<file path="src/rtl/cls381_rd_collect.sv">
// CLS381 colour read collector: checks the 0x0F..0x13 register read order and publishes green/red/blue 20-bit words atomically.
// Optional `define CLS381_AVG_EN replaces raw outputs with a 4-frame running average per channel.
module cls381_rd_collect #(
  parameter logic [15:0] TIMEOUT_MAX = 16'd2000
) (
  input  logic        i2c_clk,
  input  logic        sys_rst_n,
  input  logic        rd_valid,
  input  logic [7:0]  rd_addr,
  input  logic [7:0]  rd_data,
  output logic [19:0] green,
  output logic [19:0] red,
  output logic [19:0] blue,
  output logic        data_valid,
  output logic        frame_err
);

  typedef enum logic {IDLE, COLLECT} state_t;

  state_t      state, state_nx;
  logic [3:0]  idx, idx_nx;
  logic [15:0] cnt, cnt_nx;
  logic        err_nx, done_nx, sh_we, sh_clr;
  logic [2:0]  sh_sel;
  logic [7:0]  sh [8];
  logic [19:0] w_g, w_r, w_b;

  function automatic logic [7:0] exp_addr(input logic [3:0] i);
    case (i)
      4'd0:    return 8'h0F;
      4'd1:    return 8'h0E;
      4'd2:    return 8'h0D;
      4'd3:    return 8'h12;
      4'd4:    return 8'h11;
      4'd5:    return 8'h10;
      4'd6:    return 8'h15;
      4'd7:    return 8'h14;
      default: return 8'h13;
    endcase
  endfunction

  // Only the low nibble of the MSB byte belongs to the 20-bit word.
  function automatic logic [19:0] chan(input logic [7:0] msb, input logic [7:0] mid,
                                       input logic [7:0] lsb);
    return 20'({msb & 8'h0F, mid, lsb});
  endfunction

  always_ff @(posedge i2c_clk or negedge sys_rst_n) begin
    if (!sys_rst_n) begin
      state      <= IDLE;
      idx        <= 4'd0;
      cnt        <= 16'd0;
      data_valid <= 1'b0;
      frame_err  <= 1'b0;
    end else begin
      state      <= state_nx;
      idx        <= idx_nx;
      cnt        <= cnt_nx;
      data_valid <= done_nx;
      frame_err  <= err_nx;
    end
  end

  always_comb begin
    state_nx = state;
    idx_nx   = idx;
    cnt_nx   = cnt;
    err_nx   = 1'b0;
    done_nx  = 1'b0;
    sh_we    = 1'b0;
    sh_clr   = 1'b0;
    sh_sel   = idx[2:0];
    case (state)
      IDLE: begin
        cnt_nx = 16'd0;
        if (rd_valid && rd_addr == 8'h0F) begin
          state_nx = COLLECT;
          idx_nx   = 4'd1;
          sh_we    = 1'b1;
          sh_sel   = 3'd0;
        end
      end
      COLLECT: begin
        if (rd_valid) begin
          cnt_nx = 16'd0;
          if (rd_addr == exp_addr(idx)) begin
            if (idx == 4'd8) begin
              done_nx  = 1'b1;
              state_nx = IDLE;
              idx_nx   = 4'd0;
            end else begin
              sh_we  = 1'b1;
              idx_nx = idx + 4'd1;
            end
          end else begin
            err_nx = 1'b1;
            sh_clr = 1'b1;
            // A stray 0x0F is the start of a new frame rather than noise.
            if (rd_addr == 8'h0F) begin
              sh_we  = 1'b1;
              sh_sel = 3'd0;
              idx_nx = 4'd1;
            end else begin
              state_nx = IDLE;
              idx_nx   = 4'd0;
            end
          end
        end else if (cnt == TIMEOUT_MAX - 16'd1) begin
          err_nx   = 1'b1;
          sh_clr   = 1'b1;
          state_nx = IDLE;
          idx_nx   = 4'd0;
          cnt_nx   = 16'd0;
        end else begin
          cnt_nx = cnt + 16'd1;
        end
      end
      default: begin
        state_nx = IDLE;
        idx_nx   = 4'd0;
      end
    endcase
  end

  always_ff @(posedge i2c_clk or negedge sys_rst_n) begin
    if (!sys_rst_n) begin
      for (int k = 0; k < 8; k++) sh[k] <= 8'h00;
    end else begin
      if (sh_clr)
        for (int k = 0; k < 8; k++) sh[k] <= 8'h00;
      if (sh_we)
        sh[sh_sel] <= rd_data;
    end
  end

  // The last byte bypasses the shadows so the words land one cycle after it.
  assign w_g = chan(sh[0], sh[1], sh[2]);
  assign w_r = chan(sh[3], sh[4], sh[5]);
  assign w_b = chan(sh[6], sh[7], rd_data);

`ifdef CLS381_AVG_EN
  logic [19:0] hist [3][4];
  logic [19:0] nw [3];
  logic [19:0] avg_nx [3];
  logic [1:0]  ptr;
  logic        filled;

  function automatic logic [19:0] avg4(input logic [19:0] a, input logic [19:0] b,
                                       input logic [19:0] c, input logic [19:0] d);
    logic [21:0] s;
    s = 22'(a) + 22'(b) + 22'(c) + 22'(d);
    return 20'(s >> 2);
  endfunction

  always_comb begin
    nw[0] = w_g;
    nw[1] = w_r;
    nw[2] = w_b;
    for (int c = 0; c < 3; c++)
      avg_nx[c] = avg4((ptr == 2'd0) ? nw[c] : hist[c][0],
                       (ptr == 2'd1) ? nw[c] : hist[c][1],
                       (ptr == 2'd2) ? nw[c] : hist[c][2],
                       (ptr == 2'd3) ? nw[c] : hist[c][3]);
  end

  always_ff @(posedge i2c_clk or negedge sys_rst_n) begin
    if (!sys_rst_n) begin
      for (int c = 0; c < 3; c++)
        for (int k = 0; k < 4; k++) hist[c][k] <= 20'd0;
      ptr    <= 2'd0;
      filled <= 1'b0;
      green  <= 20'd0;
      red    <= 20'd0;
      blue   <= 20'd0;
    end else if (done_nx) begin
      if (!filled) begin
        // First frame seeds the whole history so the average starts at its value.
        for (int c = 0; c < 3; c++)
          for (int k = 0; k < 4; k++) hist[c][k] <= nw[c];
        filled <= 1'b1;
        green  <= nw[0];
        red    <= nw[1];
        blue   <= nw[2];
      end else begin
        for (int c = 0; c < 3; c++) hist[c][ptr] <= nw[c];
        ptr   <= ptr + 2'd1;
        green <= avg_nx[0];
        red   <= avg_nx[1];
        blue  <= avg_nx[2];
      end
    end
  end
`else
  always_ff @(posedge i2c_clk or negedge sys_rst_n) begin
    if (!sys_rst_n) begin
      green <= 20'd0;
      red   <= 20'd0;
      blue  <= 20'd0;
    end else if (done_nx) begin
      green <= w_g;
      red   <= w_r;
      blue  <= w_b;
    end
  end
`endif

endmodule

</file>
<file path="config.mk">
export PLATFORM = ihp-sg13g2
export DESIGN_NAME = cls381_rd_collect
export DESIGN_NICKNAME = d
export VERILOG_FILES = /design/src/rtl/cls381_rd_collect.sv
export SDC_FILE = /design/constraint.sdc
export NUM_CORES = 1
export LEC_CHECK = 0
export BUFFER_PORTS_ARGS = -buffer_cell sg13g2_buf_2
export CORE_ASPECT_RATIO = 1.4
export CORE_MARGIN = 20
export CORE_UTILIZATION = 46
export CTS_BUF_LIST = sg13g2_buf_8
export CTS_CLUSTER_SIZE = 5
export DETAILED_ROUTE_END_ITERATION = 8
export PLACE_DENSITY = 0.67
export SYNTH_ARGS = -nofsm -noshare
export SYNTH_HDL_FRONTEND = slang
export SYNTH_SLANG_ARGS = --single-unit
export TNS_END_PERCENT = 30
</file>
<file path="constraint.sdc">
create_clock -name i2c_clk -period 1.8 [get_ports i2c_clk]
set_input_delay 0.45 -clock i2c_clk [delete_from_list [all_inputs] [get_ports i2c_clk]]
set_output_delay 0.45 -clock i2c_clk [all_outputs]
set_load 0.05 [all_outputs]
</file>
==> results of run 1 <==
-- worst min-delay path: stages (launching register included) --
cell,delay [ns]
dfrbpq_1,0.18
o21ai_1,0.04
o21ai_1,0.05
-- placed cells by master, fill, tap and decap left out, drive strengths merged --
master | netlist | layout
or3 | 5 | 5
nor3 | 10 | 10
dfrbpq | 135 | 135
buf | 48 | 209
or2 | 3 | 3
nand3 | 56 | 56
and4 | 3 | 3
o21ai | 108 | 108
nor2 | 22 | 22
a22oi | 3 | 3
mux2 | 60 | 60
xnor2 | 11 | 11
inv | 9 | 16
a21o | 2 | 2
and3 | 1 | 1
nand2 | 26 | 26
a221oi | 2 | 2
nor2b | 5 | 5
and2 | 13 | 13
nand4 | 5 | 5
nand2b | 2 | 2
a21oi | 8 | 8
xor2 | 8 | 8
nor4 | 2 | 2
-- final timing paths --
path	slack, ns	startpoint	end
min reg2reg	0.30	sh[31]	sh[31]
min	0.30	sh[31]	sh[31]
max in group asynchronous	0.84	sys_rst_n	sh[48]
min in group asynchronous	0.50	sys_rst_n	blue[8]
max	0.16	idx[2]	blue[0]
max reg2reg	0.16	idx[2]	blue[0]
-- kinds of logic after synthesis --
kind of cell	count (synthesis)	share of synthesized area [%]
multiplexers	60	9.70
flip-flops	135	59.0
XOR/XNOR	19	2.46
AND/OR/NAND/NOR	153	12.2
buffers and inverters	57	6.50
AO/OA/AOI/OAI	123	10.2
-- through the flow --
step	utilization [%]	hold WS [ns]	setup TNS, ns	power [mW]	std cells
4_1_cts	55.1	0.304	0	7.22	714
2_1_floorplan	-	0.272	0	4.16	547
3_5_place_dp	50.1	0.294	-0.315	4.26	658
5_1_grt	55.1	0.320	-0.0182	7.39	715
6_report	55.1	0.302	0	7.20	715
3_3_place_gp	50.1	0.292	0	4.25	658
-- per-layer routing --
metal / routed length (microns) / global-route usage (%)
Metal2: 11500 / 18.7
Metal3: 8740 / 11.2
Metal4: 626 / 0.413
Metal5: 0 / 0
-- timing repair --
item	4_1_cts	5_1_grt
hold endpoints to repair	0	0
hold buffers	0	0
setup buffers	0	1
setup endpoints to repair	0	49
-- state kept, by name, summed over array words and instances (netlist names) --
register,flops
cnt,16
red,20
idx,4
data_valid,1
green,20
frame_err,1
sh,52
state,1
blue,20
-- power breakdown --
group	switching [mW]	total, mW	internal, mW
registers	0.00448	4.08	4.07
clock network	0.978	2.98	2.00
logic	0.106	0.148	0.0418
total	1.09	7.20	6.11
-- cell type report --
type / instances / share of cell area, %
multi-input combinational: 355 / 29.5
clock buffer: 49 / 8.79
sequential: 135 / 50.3
timing repair buffer: 160 / 10.8
inverter: 9 / 0.372
clock inverter: 7 / 0.290
==> flow_metrics.tcl, run 1 <==
set metrics [dict create \
    seq_area_frac_synth_pct 59.0 \
    fin_crit_ns 1.64 \
    max_freq_ghz 0.608 \
    ff_latch_area_sq_um 6610 \
    synth_area_per_cell_sq_um 20.5 \
    die_area_sq_um 38700 \
    status "complete, but fails checks" \
    power.density_nw_per_um2 547 \
    cp_slowest_stage_delay_ns 0.26 \
    start_util_pct 47.0 \
    io_buffers 80 \
    n_tap_cell 0 \
    grt_pass1_vias 4674 \
    final_hold_viol_count 0 \
    multi_input_area_sq_um 3880 \
    die_x_microns 172 \
    n_antenna_cell 0 \
    final.period_utilization_pct 91.3 \
    finalInstanceArea_sq_um 13200 \
    cp.required_ns 1.98 \
    cts_root_buf "buf_8" \
    cts_buffers 49 \
    synth_top_cell_area_share_pct 59.0 \
    place_congestion 0.494 \
    cp_common_cell "buf_2" \
    rows 48 \
    post-dp-hpwl_microns 15700 \
    drv_fanout 1 \
    arrival_ns 1.82 \
    setup-violations-final 0 \
    min_path_cells 2 \
    die_h_microns 225 \
    vias 4628 \
    path_buf_inv 4 \
    wire_per_inst_microns 29.2 \
    ios 81 \
    cp_slowest_cell "dfrbpq_1" \
    synthFlopType "dfrbpq_1" \
    area_growth_syn_to_layout_pct 17.3 \
    wl_microns 20900 \
    startpoint_type "flop" \
    r2r_cells 10 \
    gr-total-overflow 0 \
    synth_cells 547 \
    fin_nets 729 \
    path_cells "buf_1 > nor2b_1 > a22oi_1 > a21oi_1 > a21o_1 > nand4_1 > buf_2 > buf_4 > buf_2 > mux2_1" \
    drt_iter0_markers 241 \
    max-vdd-ir-drop_mv 13.6 \
    grt_usage_pct 7.39 \
    drc 0 \
    routed_via_density 6.47 \
    yosys.cell_count.top_type "dfrbpq_1" \
    path_delay_family "buffers and inverters" \
    crit_type "reg -> reg" \
    insertion_delay_ns 0.30 \
    endpoint_kind "flop" \
    drv_cap 0 \
    grt_max_degree 17 \
    clk_pin_slew_ns 0.03 \
    fin_ws_ns 0.156 \
    synth_common_cells "dfrbpq_1, o21ai_1, mux2_1" \
    fillers 1270 \
    leakage_nw 760 \
    synthesis.area_sq_um 11200 \
    postPlaceCellArea_sq_um 12000 \
    failed_checks "max-fanout violations" \
    grt_pass1_wl_microns 32600 \
    antenna_found_initial 0 \
    ys_types 30 \
    dr.pass1.iters 4 \
    clockBufferDepth 3 \
    antenna_left 0 \
    drv_slew 0 \
    clock-sinks 135 \
    tightest_slew_ns 0.309 \
    coreArea_sq_um 23900 \
    syn_nets 566 \
    yosys_warnings 1 \
    cp_num_cells 10 \
    path_max_fanout 8 \
    clock_skew_ns 0.00885 \
    ctsResizeCount 0 \
    synth_area_leaders "dfrbpq_1, mux2_1, o21ai_1" \
    htree_levels 5 \
    dp_slack_ns -0.0243 \
    ys_ff_latch 135 \
    synth_top_cell_by_area "dfrbpq_1" \
    slew_headroom_pct 87.7 \
    tritoncts "built" \
    hold_class "reg -> reg" \
    drive_above_1_share_pct 21.5 \
]
Power figures use the tool's default switching activity.
==> run 2, diff against run 1 <==
--- a/config.mk
+++ b/config.mk
@@ -9,7 +9,7 @@
 export CORE_ASPECT_RATIO = 1.4
 export CORE_MARGIN = 20
 export CORE_UTILIZATION = 46
-export CTS_BUF_LIST = sg13g2_buf_8
+export CTS_BUF_LIST = sg13g2_buf_4 sg13g2_buf_8 sg13g2_buf_16
 export CTS_CLUSTER_SIZE = 5
 export DETAILED_ROUTE_END_ITERATION = 8
 export PLACE_DENSITY = 0.67
==> run 2 against run 1 <==
  * The flow still finishes with violations (max-fanout violations)
  * Die area unchanged
  * Sequential share of layout area decreased by 1.3 points
  * Combinational power about the same
  * Wire length about the same
  * Non-clock buffer count unchanged
  * Worst hold slack worse by 0.035 ns
  * Critical path type unchanged
  * Largest power group unchanged
==> flow_metrics.tcl, run 2 (synthesis results as in run 1) <==
set metrics [dict create \
    status "complete, but fails checks" \
    failed_checks "max-fanout violations" \
    path_cells "buf_1 > nor2b_1 > a22oi_1 > a21oi_1 > a21o_1 > nand4_1 > buf_2 > buf_4 > buf_1 > mux2_1" \
    grt_usage_pct 7.47 \
    insertion_delay_ns 0.38 \
    top_register "sh" \
    clock-sinks 135 \
    die_area_sq_um 38700 \
    rsz0062_at_grt "no" \
    crit_type "reg -> reg" \
    rows 48 \
    total_power_mw 7.95 \
    htree_levels 5 \
    slew_headroom_pct 87.3 \
    place_inst 658 \
    area_growth_syn_to_layout_pct 20.4 \
    drv_slew 0 \
    drv_cap 0 \
    fin_cells 715 \
    antenna_left 0 \
    tritoncts "built" \
    arrival_ns 1.87 \
    max-vdd-ir-drop_mv 18.3 \
    post-route-util_pct 56.6 \
    power.density_nw_per_um2 589 \
    cts_root_buf "buf_8" \
    multi_input_area_sq_um 3880 \
    drv_fanout 1 \
    place_congestion 0.494 \
    ff_latch_area_sq_um 6610 \
    r2r_slack_ns 0.18 \
    die_h_microns 225 \
    dr.pass1.iters 4 \
    grt_max_degree 17 \
    wire_per_inst_microns 29.2 \
    endpoint_kind "flop" \
    gr-total-overflow 0 \
    wl_microns 20900 \
    startpoint_type "flop" \
    clock_skew_ns 0.0251 \
    ios 81 \
    setup-violations-final 0 \
    clockBufferDepth 3 \
    postPlaceCellArea_sq_um 12000 \
    antenna_found_initial 0 \
    die_x_microns 172 \
    fillers 1238 \
    largest_reg_flops 52 \
    final_hold_viol_count 0 \
    cp_slowest_cell "dfrbpq_1" \
    io_buffers 80 \
    cp_common_cell "buf_1" \
    n_tap_cell 0 \
    grt_pass1_wl_microns 32800 \
    path_delay_family "buffers and inverters" \
    cp_slowest_stage_delay_ns 0.25 \
    fin_nets 729 \
    clk_pin_slew_ns 0.03 \
    path_buf_inv 4 \
    ctsResizeCount 0 \
    final_cell_mix "dfrbpq_1, o21ai_1, buf_2, buf_1, mux2_1" \
    leakage_nw 749 \
    finalInstanceArea_sq_um 13500 \
    drc 0 \
    cts_buffers 49 \
    post-dp-hpwl_microns 15700 \
    hold_class "in -> reg" \
    path_max_fanout 8 \
    vias 4600 \
    max_freq_ghz 0.616 \
    routed_via_density 6.43 \
    final.period_utilization_pct 90.2 \
    drt_iter0_markers 228 \
    start_util_pct 47.0 \
    layout_commonest_cell "dfrbpq_1" \
    drive_above_1_share_pct 21.5 \
    tightest_slew_ns 0.319 \
    fin_crit_ns 1.62 \
    cp.required_ns 2.05 \
    grt_pass1_vias 4686 \
    n_antenna_cell 0 \
    fin_tns_setup_ns 0 \
    coreArea_sq_um 23900 \
]
==> run 2: final cells by class <==
class / instances / area share, %
Sequential cell: 135 / 49.0
Multi-Input combinational cell: 355 / 28.7
Clock buffer: 49 / 11.1
Timing Repair Buffer: 160 / 10.5
Inverter: 9 / 0.363
Clock inverter: 7 / 0.282
==> run 2: routing by layer <==
layer	track usage, %	vias to the layer above	routed length (microns)
Metal4	0	0	693
Metal5	0	-	0
Metal2	19.5	2160	11400
Metal3	11.2	85	8790
Metal1	-	2355	-
==> run 2: timing repair <==
action                                  4_1_cts  5_1_grt
endpoints found under the setup margin        0       17
setup buffers                                 0        1
hold buffers                                  0        0
endpoints found under the hold margin         0        0
==> run 2: final timing paths <==
kind	cells past startpoint	startpoint	end
setup / recovery	10	idx[2]	red[15]
hold / removal	3	rd_data[2]	sh[18]
setup reg to reg	10	idx[2]	red[15]
hold reg to reg	2	sh[20]	sh[20]
max in group asynchronous	3	sys_rst_n	sh[52]
min in group asynchronous	2	sys_rst_n	blue[8]
==> run 2: stage by stage <==
stage | setup slack (ns) | hold slack, ns
after detailed placement | -0.0243 | 0.294
after floorplan | 0.188 | 0.272
after CTS | 0.117 | 0.244
final | 0.176 | 0.267
after global placement | 0.00141 | 0.292
after global routing | 0.0150 | 0.226
==> run 2: report_power, final <==
group,total (mW),switching (mW),internal [mW]
Sequential,4.08,0.00448,4.07
Clock,3.73,1.09,2.64
Combinational,0.147,0.105,0.0418
==> run 2: worst min-delay path, cell delays in order <==
cell and delay (ns):
buf_2 0.07, nand3_1 0.04, o21ai_1 0.04
